<file path="config.mk">
export PLATFORM = asap7
export DESIGN_NAME = icache
export DESIGN_NICKNAME = d
export VERILOG_FILES = /design/src/rtl/icache.sv
export SDC_FILE = /design/constraint.sdc
export NUM_CORES = 1
export LEC_CHECK = 0
export BUFFER_PORTS_ARGS = -buffer_cell BUFx2_ASAP7_75t_R
export CAP_MARGIN = 20
export CORE_ASPECT_RATIO = 1.75
export CORE_UTILIZATION = 35
export CORNER = BC
export CTS_BUF_LIST = BUFx8_ASAP7_75t_R
export CTS_CLUSTER_DIAMETER = 8
export DETAILED_ROUTE_END_ITERATION = 8
export GPL_ROUTABILITY_DRIVEN = 0
export PLACE_DENSITY_LB_ADDON = 0.2
export SETUP_SLACK_MARGIN = 15.0
export SLEW_MARGIN = 10
export SYNTH_ARGS = -nofsm -noshare
export SYNTH_HDL_FRONTEND = slang
export SYNTH_SLANG_ARGS = --single-unit
</file>
<file path="constraint.sdc">
# times in ps, capacitances in fF
create_clock -name CLK -period 609 [get_ports CLK]
set_input_delay 60.9 -clock CLK [delete_from_list [all_inputs] [get_ports CLK]]
set_output_delay 60.9 -clock CLK [all_outputs]
set_load 0.5 [all_outputs]
</file>
<file path="src/rtl/icache.sv">
// Direct-mapped, read-only instruction cache with one-word frames.
// A hit answers in the same cycle. A miss latches the word address and
// moves to FETCH. FETCH holds the memory request until iwait drops, fills
// the frame and then returns to IDLE. A fill always runs to completion;
// only reset abandons it.
module icache #(
  parameter int NSETS = 16
) (
  input  logic        CLK,
  input  logic        nRST,
  input  logic        imemREN,
  input  logic [31:0] imemaddr,
  output logic        ihit,
  output logic [31:0] imemload,
  output logic        iREN,
  output logic [31:0] iaddr,
  input  logic        iwait,
  input  logic [31:0] iload
);

  localparam int IW = $clog2(NSETS);
  localparam int TW = 30 - IW;

  typedef enum logic {
    IDLE  = 1'b0,
    FETCH = 1'b1
  } state_t;

  state_t            state_r;
  logic [NSETS-1:0]  valid_r;
  logic [TW-1:0]     tag_r  [NSETS];
  logic [31:0]       data_r [NSETS];
  logic [31:0]       miss_addr_r;

  logic [IW-1:0]     idx_s;
  logic [TW-1:0]     tag_s;
  logic [IW-1:0]     miss_idx_s;
  logic [TW-1:0]     miss_tag_s;
  logic              hit_s;
  logic              fill_s;
  logic              unused_s;

  assign idx_s      = imemaddr[IW+1:2];
  assign tag_s      = imemaddr[31:IW+2];
  assign miss_idx_s = miss_addr_r[IW+1:2];
  assign miss_tag_s = miss_addr_r[31:IW+2];
  assign fill_s     = (state_r == FETCH) && !iwait;
  // The byte offset is irrelevant for word-aligned fetches.
  assign unused_s   = ^imemaddr[1:0];

  // Hit detection and the datapath/memory-side outputs.
  always_comb begin
    hit_s    = 1'b0;
    imemload = 32'd0;
    iREN     = 1'b0;
    iaddr    = 32'd0;
    if ((state_r == IDLE) && imemREN && valid_r[idx_s] && (tag_r[idx_s] == tag_s)) begin
      hit_s    = 1'b1;
      imemload = data_r[idx_s];
    end else begin
      hit_s    = 1'b0;
      imemload = 32'd0;
    end
    if (state_r == FETCH) begin
      iREN  = 1'b1;
      iaddr = miss_addr_r;
    end else begin
      iREN  = 1'b0;
      iaddr = 32'd0;
    end
  end

  assign ihit = hit_s;

  // Controller state, valid bits and the miss-address register.
  always_ff @(posedge CLK or negedge nRST) begin
    if (!nRST) begin
      state_r     <= IDLE;
      valid_r     <= '0;
      miss_addr_r <= 32'd0;
    end else begin
      case (state_r)
        IDLE: begin
          if (imemREN && !hit_s) begin
            miss_addr_r <= {imemaddr[31:2], 2'b00};
            state_r     <= FETCH;
          end
        end
        FETCH: begin
          if (!iwait) begin
            valid_r[miss_idx_s] <= 1'b1;
            state_r             <= IDLE;
          end
        end
        default: state_r <= IDLE;
      endcase
    end
  end

  // Tag and data storage; the valid bits mask stale contents after reset.
  always_ff @(posedge CLK) begin
    if (fill_s) begin
      tag_r[miss_idx_s]  <= miss_tag_s;
      data_r[miss_idx_s] <= iload;
    end
  end

endmodule

</file>
======== Word level (Yosys, flattened, before mapping) ========
Memories as Yosys holds them, arrays and structs flattened.
Cells that the tools add are included.
word-level totals
  bits in registers ....................... 47
  bits in latches ......................... 0
  bits in writable memories ............... 928
  ROM bits ................................ 0
  output and inout port bits .............. 66
  memories ................................ 2
operators by class
  add/sub/neg operators ................... 0
  multiply operators ...................... 0
  div/mod/pow operators ................... 0
  magnitude comparators ................... 3
  equality and inequality tests ........... 1
  shifts and indexed selects .............. 0
  mux-type cells .......................... 13
  bitwise gates (word level) .............. 3
  reductions and logical operators ........ 10
memory list
  memory  words  bits a word  rd ports  clocked after Yosys merged registers in  wr ports  RTL line  source
  data_r  16     32           1         0                                        1         32        logic [31:0] data_r [NSETS];
  tag_r   16     26           1         0                                        1         31        logic [TW-1:0] tag_r [NSETS];
operators with widths
  operator              count
  $mux W32              2
  $eq A26 B26 Y1        1
  $or A16 B16 Y16       1
  $lt A4 B5 Y1 const B  2
  $mux W1               8
  $logic_and A1 B1 Y1   6
  $bmux W1 S4           1
  $demux W1 S4          1
  $ge A4 B1 Y1 const B  1
  $reduce_and A2 Y1     2
  $logic_not A1 Y1      2
  $not A1 Y1            2
  $pmux W1 S2           1

======== Depth between registers and ports, before layout ========
Gate-level depths: netlist (run 1).
  depth after elaboration ................. 9
  depth in mapped cells ................... 15
  mapped depth without buffers ............ 9

======== Worst setup path after synthesis (run 1) ========
OpenSTA, ideal clock, no wires.
  path kind ............................... input-to-output
  start ................................... input imemaddr[2]
  end ..................................... output imemload[10]
  arrival ................................. 321.2 ps
  required time ........................... 548.1 ps
  setup slack ............................. 226.9 ps
  cell stages on the path ................. 13
  buffers on the path ..................... 4
  cells stage by stage .................... BUFx6f > BUFx3 > BUFx3 > AND2x2 > AO21x1 > AO22x1 > OR3x1 > NAND3x1 > AND4x1 > AND4x1 > AND4x2 > BUFx2 > OA21x2
on the way
  word-level cells in the longest chain between the ends .. 5
ends and longest elaborated chain
  element                                                  RTL line  source
  start, declared                                          12        input logic [31:0] imemaddr,
  branches (longest 4 deep; another with $mem_v2 Z16 W26)  n/a
  $mux W32 (*)                                             57        if ((state_r == IDLE) && imemREN && valid_r[idx_s] && (tag_r[idx_s] == tag_s)) begin
  end, declared                                            14        output logic [31:0] imemload,
Mark *: on every way between the ends. The select of a mux whose other input is x is not followed.

======== Worst setup path after layout (run 1) ========
  start ................................... input imemaddr[2]
  end ..................................... output imemload[3]
The elaborated chain is that of the path after synthesis.

==> metrics list, run 1 <==
- The run finished with clean final reports.
- Measured along the y axis, the die boundary spans 60.4 µm.
* Peak supply drop: 2.75 mV
* Fin Hold WS: 12.9 ps
* Slew Viols, Final: 0
* First DRT Iteration DRCs: 1001
- Path type of the worst min-delay path: in2reg
- HPWL Detailed: 10900 µm
* Number of max-cap violations: 0
* Endpoint of the worst-slack reg-to-reg timing path: tag_r[5][12]
* Final Power: 10.2 mW
- Summing all non-filler instances in the final layout gives an area of 707 µm².
- Type of origin of the critical path: input pin
* Sinks on the clock net: 975
* Yosys cell types: 42
- Antenna cells: 0
* Post-route clock period utilization: 0.889
* CTS resizes: 0
- Area share of the leading cell type in the synthesized netlist: 0.397
* Row Count: 215
* Gate Count Post-Synth: 5363
- For the worst-skew pair, the clock arrives at the later sink with an insertion delay of 80 ps.
- In this run the tightest slew margin relative to its limit is 0.205.
* Data arrival time of the worst path: 481 ps
- Pin count of the biggest net entering global routing: 121
- DIE WIDTH: 35.4 µm
- End-of-flow core utilization: 0.366
* Clock Pin Slew Worst Setup and Hold Paths: 12 ps
- Setup repair after global routing left no endpoint under its margin.
- After detailed routing, the number of vias per cell comes to 8.29.
* Final Hold Vio Count: 0
- Leading cell types in the layout, fill and taps excluded: 928 x DFFHQNx1, 771 x AO21x1, 563 x AND3x1, 406 x INVx1, 401 x NAND2x1
- Detailed-route wire length per cell: 3.28 µm
- Worst Setup Path Type: in2out
* Worst Max-Slew Pin Slew: 254 ps
- The count of nets left with antenna violations once routing finished came out at 0.
- The area growth from synthesis to layout is 3.74%.
- The startpoint identified for the worst hold timing path is iload[4].
- Highest clock rate: 1850 MHz
- Between clock sinks in the finished design, the worst skew comes to 8.55 ps.
- GR Util All Layers: 0.104
- The number of clock buffers added by TritonCTS is 108.
* Post-synthesis sequential area ratio: 0.423
* CTS tree: done
* Area enclosed by the die boundary: 0.00214 mm²
* Reg-to-reg slack, setup: 172 ps
* Element type at the critical path end: output port
- Power spread over the standard cell area amounts to 14400 mW/mm².
- Root buffer selected by CTS: BUFx8
* Reg2reg path depth: 6
- Global routing finished with a remaining overflow of 0.
- The number of global-route vias before repair came to 42400.
- TritonRoute pass-1 iters: 6
* Worst hold stages: 2
- Final-layout setup total negative slack: 0 ps
* Cell area after synthesis: 682 µm²
* Nets@finish: 5299
- Library cell occupying the most area in the post-synthesis netlist: DFFHQNx1
* Longest Clk Path Bufs: 3
- In this run the static leakage power is 431 nW.
* Maximum fanout along the worst path: 78
* Total setup violations reported at the end of the flow: 0
- Worst EP required: 548 ps
- Wire length of the first global-routing pass: 27200 µm
- In this run the critical register-to-register path is launched from state_r.
* Initial standard-cell utilization of the core: 0.353
* Post-synthesis average cell area: 0.127 µm²
- Across all layers, the routed design uses 48500 vias.
- Leading cell types by total area after synthesis: DFFHQNx1 40%, AO21x1 9.9%, AND3x1 7.2%
- Buffers placed on the I/O ports in this run total 129.
- After synthesis the netlist holds a flip-flop and latch count of 975.
- The library cell used most frequently in the layout, excluding fill and tap cells, is DFFHQNx1.
* Post-Place Cell Area: 678 µm²
- The path with the worst hold slack has its endpoint at data_r[13][4].
- Count of H-tree levels built during CTS: 3
- Number of remaining DRC errors: 0
- Final wirelength: 19200 µm
- The worst path in the final design needs a cycle of 541 ps, including I/O delays and setup.
- Fraction of layout instances using a drive strength above 1: 0.214
- For this run, the number of Yosys warnings is 1.
- Core box area: 0.00193 mm²
- During I/O placement, the number of pins put on the boundary was 134.
## registers in the layout, indices dropped and copies added (netlist names)
register,cells
state_r,1
tag_r,416
data_r,512
valid_r,16
miss_addr_r,30
## cells by family (layout without fill, tap and decap cells)
group | after synthesis | count (layout) | share of synthesized area
flip-flops | 975 | 975 | 0.423
other | 2 | 49 | 0.000128
AO/OA/AOI/OAI | 1730 | 1730 | 0.266
buffers and inverters | 911 | 813 | 0.0834
AND/OR/NAND/NOR | 1737 | 1737 | 0.225
XOR/XNOR | 8 | 8 | 0.00188
## stage by stage
| step | instances | setup WS, ps |
|---|---|---|
| 3_3_place_gp | 5615 | 89.5 |
| 5_1_grt | 5850 | 64.2 |
| 4_1_cts | 5850 | 84.2 |
| 3_5_place_dp | 5615 | 87.2 |
| 2_1_floorplan | 5410 | 227 |
| 6_report | 5850 | 67.5 |
## power by group
group | total [mW] | internal, mW | switching [mW]
logic | 2.91 | 1.62 | 1.29
clock network | 1.88 | 0.990 | 0.891
registers | 5.37 | 4.54 | 0.837
total | 10.2 | 7.15 | 3.02
## critical path: stages
cell	delay, ps
BUFx8	28
INVx4	15
BUFx6f	23
BUFx3	32
OA211x2	32
AO21x1	21
OR4x1	27
AND4x1	20
NOR2x1	10
AND4x1	22
AND4x2	31
BUFx3	24
OA21x2	24
BUFx2	14
## routing by layer
metal / part of all wire / vias to the layer above / wire, µm / global-route usage
M7: 0.00047 / - / 9 / 0.000465
M4: 0.076 / 212 / 1460 / 0.0173
M5: 0.014 / 5 / 262 / 0.0132
M1: - / 17900 / - / -
M2: 0.39 / 27900 / 7460 / 0.237
M3: 0.52 / 2466 / 9990 / 0.234
M6: 0.00021 / 5 / 4 / 0.000229
## synthesized netlist by cell type
library cell	count
NOR2x1	364
AOI211x1	4
AND2x2	229
OA21x2	83
AOI21x1	390
OA33x2	7
OAI22x1	30
TIELOx1	1
XOR2x2	1
NAND2x1	408
DFFHQNx1	928
AO32x1	3
NAND3x1	4
NOR3x1	11
OA31x2	1
OR2x2	22
AOI22x1	25
XNOR2x2	7
BUFx2	519
AND5x1	1
AO22x1	24
OA211x2	354
TIEHIx1	1
AO211x2	5
OAI21x1	21
BUFx4f	6
AND3x1	565
AOI221x1	1
DFFASRHQNx1	47
AO33x2	8
AO221x1	3
BUFx3	20
INVx2	1
AND4x1	12
AO21x1	771
INVx1	359
OR5x1	5
BUFx6f	5
OR3x1	98
INVx3	1
AND4x2	1
OR4x1	17
## how the worst max path moves through the flow
stage / from / to / slack, ps / cells past startpoint
after floorplan: imemaddr[2] / imemload[10] / 227 / 13
after global placement: imemaddr[4] / imemload[27] / 89 / 12
after detailed placement: imemaddr[4] / imemload[27] / 87 / 12
after CTS: state_r / imemload[27] / 84 / 8
after global routing: imemaddr[2] / imemload[27] / 64 / 14
final: imemaddr[2] / imemload[3] / 68 / 14
## area by class of cell
cell class | count | area (µm²)
repair buffers | 261 | 22.0
tie cells | 49 | 2.14
multi-input cells | 3475 | 337
clock inverters | 60 | 2.90
well taps | 538 | 15.7
clock buffers | 131 | 22.9
flip-flops and latches | 975 | 288
inverters | 361 | 15.9
fillers | 9109 | 1230
## timing repair
| item | CTS | global route |
|---|---|---|
| hold endpoints to repair | 63 | 0 |
| hold buffers | 44 | 0 |
| setup buffers | 0 | 0 |
Note: power is estimated with default switching activity, not from simulation.
==> inputs of run 2 (changes only) <==
- BUFFER_PORTS_ARGS: -buffer_cell BUFx2_ASAP7_75t_R -> -buffer_cell BUFx4_ASAP7_75t_R
- clock period: 609 -> 554 ps (I/O delays scaled with it)
==> metrics list, run 2 (same netlist as run 1, synthesis figures left out) <==
* Launching instance or port of the critical path: imemaddr[2]
- Nets@finish: 5349 (+0.94%)
* Longest Clk Path Bufs: 3 (unchanged)
- Global route total overflow: 0 (unchanged)
- The area growth from synthesis to layout is 4.98%.
- Detailed-route wire length per cell: 3.25 µm (-0.89%)
* Flip-flop count of the largest register, all copies and words added: 512 (unchanged)
- Final-layout setup total negative slack: 0 ps (unchanged)
- The worst register-to-register path begins at state_r.
* Wire length of the first global-routing pass: 27300 µm (+0.22%)
- Total setup violations reported at the end of the flow: 0 (unchanged)
* Data arrival time of the worst path: 481 ps (about the same)
- Source of the worst hold timing path: imemaddr[7]
- The die footprint was 0.00214 mm² (unchanged).
* Worst max-slew margin expressed relative to the limit: 0.175 (-0.0303)
- Fraction of power spent switching nets: 0.296 (-0.000646)
* Pleak: 440 nW (+2.1%)
- Detailed-route vias per instance: 8.27 (-0.17%)
- The power density over the cells is 15700 mW/mm² (+8.9%).
- Sinks on the clock net: 975 (unchanged)
* Worst EP required: 499 ps (-49 ps)
- The floorplan die width is 35.4 µm (unchanged).
- The worst setup path is of the in2out kind.
- The worst-margin pin slew was 264 ps (+9.69 ps).
* End-of-flow core utilization: 0.370 (+0.00437)
- The clock insertion delay at the later pin of the skew report was 80 ps (about the same).
- The number of buffers added by the clock tree synthesis step was 106 (-1.9%).
- Final Power: 11.2 mW (+10%)
- CTS placed an instance of BUFx8 at the clock tree root.
- The flow ran to the end, and the final reports show no timing, DRC or antenna violations.
* Type of origin of the critical path: input pin
* Port bufs: 129 (unchanged)
* Leading cell type in the layout, fill and taps excluded: DFFHQNx1
- Post-route clock period utilization: 0.967
- Highest clock rate: 1870 MHz
* Clock period minus worst slack: 536 ps
- The max capacitance violation total came to 0 (unchanged).
* Net switching power: 3.32 mW (+10%)
- HPWL Detailed: 11100 µm (+1.7%)
- Number of remaining DRC errors: 0 (unchanged)
- The share of power burned in registers was 0.527 (-0.002).
- The maximum number of pins on one net before global-route repair was 130 (+7.4%).
* Layout Skew: 7.88 ps (-0.671 ps)
* I/O pin count: 134 (unchanged)
- The clock input transition at the sequential cells of the worst setup and hold paths came to 13 ps (about the same).
- Initial standard-cell utilization of the core: 0.353 (unchanged)
- The number of antenna cells inserted was 0 (unchanged).
- The number of H-tree levels was 3 (unchanged).
- Power share of the clock group: 0.185 (about the same)
- Slew Viols, Final: 0 (unchanged)
- Number of placed instances with taps included: 5628 (+0.23%)
* Register bank with the most flops: data_r
- The site row count was 215 (unchanged).
- Element type at the critical path end: output port
- The internal power came to 7.89 mW (+10%).
- The total track usage was 0.104 (about the same).
* Fraction of layout instances using a drive strength above 1: 0.222 (+0.00745)
- TritonCTS built the clock tree.
- The largest voltage drop on the vdd net was 3.59 mV (+31%).
- Die Ht: 60.4 µm (unchanged)
- The proportion of power drawn by combinational gates was 0.288 (+0.002).
* Leading cell types in the layout, fill and taps excluded: 928 x DFFHQNx1, 771 x AO21x1, 563 x AND3x1, 403 x INVx1, 401 x NAND2x1
- The largest fanout on the critical path came to 39 (-50%).
* Core box area: 0.00193 mm² (unchanged)
- In this run the worst hold path is classified as in2reg.
- The number of standard cells in the final layout excluding fillers is 5897 (+0.80%).
- First DRT Iteration DRCs: 952 (-4.9%)
- Final Hold Vio Count: 0 (unchanged)
- CTS resizes: 0 (unchanged)
- The first-pass iteration count of the detailed router was 4 (-2).
- Largest registers: data_r (512), tag_r (416), miss_addr_r (30)
* Vias in the first global route: 42700 (+0.57%)
- Setup repair after global routing left no endpoint under its margin.
- ANT nets after route: 0 (unchanged)
- The total via count in the routed design is 48800 (+0.63%).
- The aggregate routed wire length was 19200 µm (about the same).
## run 2: changes by cell type in the layout (fill, tap and decap cells not counted), sizes merged
cell | before | now
BUF | 392 | 445
INV | 421 | 415
## run 2: final timing paths
path	endpoint	slack, ps	depth (start not counted)
max	imemload[3]	18	13
min	miss_addr_r[7]	13	4
max reg2reg	tag_r[0][2]	153	6
min reg2reg	tag_r[15][20]	36	1
max in group asynchronous	miss_addr_r[30]	472	5
min in group asynchronous	valid_r[15]	24	4
## run 2: power by group through the flow
stage	logic (mW)	registers, mW	clock network, mW
final	3.22	5.91	2.07
after global routing	3.38	5.98	2.18
after CTS	3.22	5.91	2.10
after detailed placement	3.19	6.00	0
after global placement	3.17	6.00	0
after floorplan	2.99	5.84	0
## run 2: through the flow
stage	setup WS (ps)	area, µm²	hold WS, ps
after floorplan	183	684	34.3
after global placement	62.6	684	35.1
after detailed placement	64.9	684	35.5
after CTS	64.8	716	0.228
after global routing	31.6	716	3.99
final	18.1	716	12.7
## run 2: worst max-delay path, stage by stage
cell	delay, ps
BUFx12	17
INVx4	35
BUFx6f	30
OA211x2	42
AO21x1	25
XNOR2x2	24
OA211x2	19
OA211x2	20
AND4x1	22
AND4x2	31
BUFx3	25
OA21x2	27
BUFx4	19
## run 2: cell type report
type                            count  area [µm²]
Clock buffer                      132        23.1
Timing Repair Buffer              313        30.5
Sequential cell                   975         288
Inverter                          361        15.9
Fill cell                        9138        1220
Tap cell                          538        15.7
Clock inverter                     54        2.68
Tie cell                           49        2.14
Multi-Input combinational cell   3475         337
## run 2: per-layer routing
layer	wire length [µm]	global-route usage
M3	10100	0.236
M4	1380	0.0170
M5	309	0.0148
M2	7380	0.234
M7	0	0
M6	3	0
## run 2: timing repair
action | 4_1_cts | 5_1_grt
hold buffers | 83 | 0
endpoints found under the setup margin | 0 | 0
setup buffers | 0 | 0
hold endpoints to repair | 397 | 0
==> inputs of run 3 (changes only) <==
--- a/constraint.sdc
+++ b/constraint.sdc
@@ -4,2 +4,2 @@
 set_output_delay 55.4 -clock CLK [all_outputs]
-set_load 0.5 [all_outputs]
+set_load 10 [all_outputs]
==> metrics list, run 3 (same netlist as run 1, synthesis figures left out) <==
* Result of the run: finished, final reports clean
- Area enclosed by the die boundary: 0.00214 mm² (unchanged)
- Layout Skew: 9.24 ps (+1.36 ps)
- The slowest stage of the critical path is the INVx4 cell.
- The count of nets after finishing is 5350 (+0.019%).
- The floorplan die width was 35.4 µm (unchanged).
- GR Util All Layers: 0.106 (+0.00146)
- The final total negative setup slack came to 0 ps (unchanged).
* Root buffer selected by CTS: BUFx8
- Via count: 48800 (-0.031%)
- Power per unit of standard cell area: 15700 mW/mm² (+0.31%)
- The starting utilization of the core area was 0.353 (unchanged).
- Flip-flop count of the largest register, all copies and words added: 512 (unchanged)
* Pleak: 440 nW (about the same)
- Vias in the first global route: 42900 (+0.49%)
* M2 wire length: 7360 µm (-0.30%)
- ANT nets after route: 0 (unchanged)
- Element type at the critical path end: output port
* Post-Place Cell Area: 684 µm² (about the same)
* Detailed-route wire length per cell: 3.28 µm (+0.95%)
* Peak supply drop: 3.37 mV (-6.1%)
* Length of routed M3 wiring: 10200 µm (+1.0%)
- The part of the cycle the worst path needs is 0.928 (-0.0394).
* Worst EP required: 499 ps (about the same)
- Total setup violations reported at the end of the flow: 0 (unchanged)
* Reg2reg path depth: 4 (-2)
* Count of fill cells added during filler insertion: 9273 (+1.5%)
- First DRT Iteration DRCs: 1013 (+6.4%)
- In the layout the commonest cells are 928 x DFFHQNx1, 771 x AO21x1, 563 x AND3x1, 401 x NAND2x1, 395 x INVx1.
- Worst-Skew Late Latency: 81 ps (+2 ps)
* CTS tree: done
- Clock period minus worst slack: 514 ps (-21.8 ps)
- Number of remaining DRC errors: 0 (unchanged)
- Setup repair after global routing missed its margin: false
- CTS resizes: 0 (unchanged)
* CTS Buf Count: 106 (unchanged)
* Largest registers: data_r (512), tag_r (416), miss_addr_r (30)
- Worst max-slew margin expressed relative to the limit: 0.206 (+0.0313)
- The worst-margin pin slew came to 254 ps (-10.0 ps).
- The number of antenna cells inserted is 0 (unchanged).
* TritonRoute pass-1 iters: 4 (unchanged)
* Maximum fanout along the worst path: 60 (+54%)
* Final Hold Vio Count: 0 (unchanged)
- The aggregate routed wire length is 19400 µm (+0.98%).
* Detailed-route vias per instance: 8.27 (about the same)
* Fraction of layout instances using a drive strength above 1: 0.224 (+0.00178)
- CP Cell Sequence: BUFx12 > INVx4 > BUFx3 > AO21x1 > AOI22x1 > AND3x1 > OA21x2 > OA211x2 > AND4x1 > AND4x2 > BUFx3 > OA21x2 > BUFx4
- Data arrival time of the worst path: 459 ps (-22 ps)
- The detailed placement HPWL is 11100 µm (-0.11%).
- Core box area: 0.00193 mm² (unchanged)
* Fin Hold WS: 14.0 ps (+1.35 ps)
- I/O pin count: 134 (unchanged)
* Longest Clk Path Bufs: 3 (unchanged)
- The number of slew-limit violations in the final report came to 0 (unchanged).
* Highest clock rate: 1950 MHz (+4.2%)
- The clock input transition at the sequential cells of the worst setup and hold paths came to 12 ps (about the same).
* Least setup slack across all paths after layout: 39.9 ps (+21.8 ps)
- Number of cells on the critical path: 13 (unchanged)
* Die Ht: 60.4 µm (unchanged)
- The count of clock tree sinks is 975 (unchanged).
- M4 WL: 1480 µm (+6.6%)
- Number of max-cap violations: 0 (unchanged)
- Global route total overflow: 0 (unchanged)
- The hold-critical path depth was 4 (unchanged).
- Pre-CTS worst setup slack: 59.1 ps (-5.78 ps)
- The summed area of non-filler cells in the final layout was 716 µm² (about the same).
- Grouping stages by cell kind, the critical path spends the most delay in buffers and inverters.
- By startpoint and endpoint, the worst setup path is classified as in2out.
* Largest incremental delay on the critical path: 44 ps (+2 ps)
- The sum of buffers and inverters on the critical path is 5 (unchanged).
- Number of placed instances with taps included: 5630 (+0.036%)
- Wire length of the first global-routing pass: 27500 µm (+0.98%)
- The count of buffers inserted at the top-level ports was 129 (unchanged).
- Pin count of the biggest net entering global routing: 117 (-10%)
- Layout overhead on the synthesized area: 5.00% (about the same)
- The worst setup path is launched from an input pin.
- The site row count was 215 (unchanged).
- Count of H-tree levels built during CTS: 3 (unchanged)
* Register bank with the most flops: data_r
* Path type of the worst min-delay path: in2reg
- Final cell count without fillers: 5899 (+0.034%)
- Leading cell type in the layout, fill and taps excluded: DFFHQNx1
-- run 3: cell types whose count changed in the layout (fill, tap and decap cells not counted) --
cell,previous run,this run
INVx2,4,15
INVx1,403,395
INVx4,1,7
BUFx8,133,128
BUFx3,63,67
INVx3,4,1
BUFx2,83,81
BUFx6f,38,36
BUFx16f,0,1
CKINVDCx6p67,0,1
INVx6,3,2
-- run 3: metrics by stage --
stage,total power [mW],utilization
5_1_grt,11.6,0.370
3_5_place_dp,9.24,0.354
6_report,11.2,0.370
3_3_place_gp,9.21,0.354
4_1_cts,11.3,0.370
2_1_floorplan,8.88,-
-- run 3: power breakdown --
group	leakage (nW)	total, mW	switching (mW)	internal (mW)
Sequential	142	5.90	0.910	4.99
Combinational	277	3.28	1.48	1.81
Clock	21.1	2.06	0.999	1.06
-- run 3: layout make-up --
class | count | area, µm² | area share
clock inverter | 60 | 3.51 | 0.00491
sequential | 975 | 288 | 0.403
inverter | 361 | 15.9 | 0.0222
timing repair buffer | 314 | 30.7 | 0.0429
clock buffer | 127 | 22.2 | 0.0310
multi-input combinational | 3475 | 337 | 0.471
tap | 538 | 15.7 | 0.0219
tie | 49 | 2.14 | 0.00299
-- run 3: layer usage --
metal  part of all wire  global-route usage  up-vias
M6                    0                   0        3
M7              0.00041                   0        -
M3                 0.53               0.239     2519
M1                    -                   -    18000
M4                0.076              0.0184      239
M5                0.016              0.0159        3
M2                 0.38               0.236    28000
-- run 3: worst reg2reg max path, delay by kind of cell (launching register included) --
family | cells | stage delay (ps)
buffers and inverters | 1 | 45
flip-flops | 1 | 75
AO/OA/AOI/OAI | 1 | 44
AND/OR/NAND/NOR | 2 | 207
-- run 3: what timing repair did --
action | CTS | global route
hold endpoints to repair | 450 | 0
hold buffers | 81 | 0
setup buffers | 0 | 0
-- run 3: path summary, 6_finish.rpt --
| check | startpoint | slack [ps] | endpoint |
|---|---|---|---|
| min | imemaddr[24] | 14 | miss_addr_r[24] |
| min in group asynchronous | nRST | 20 | miss_addr_r[13] |
| max | imemaddr[2] | 40 | imemload[4] |
| min reg2reg | tag_r[3][10] | 36 | tag_r[3][10] |
| max reg2reg | miss_addr_r[4] | 169 | tag_r[14][24] |
| max in group asynchronous | nRST | 469 | miss_addr_r[2] |
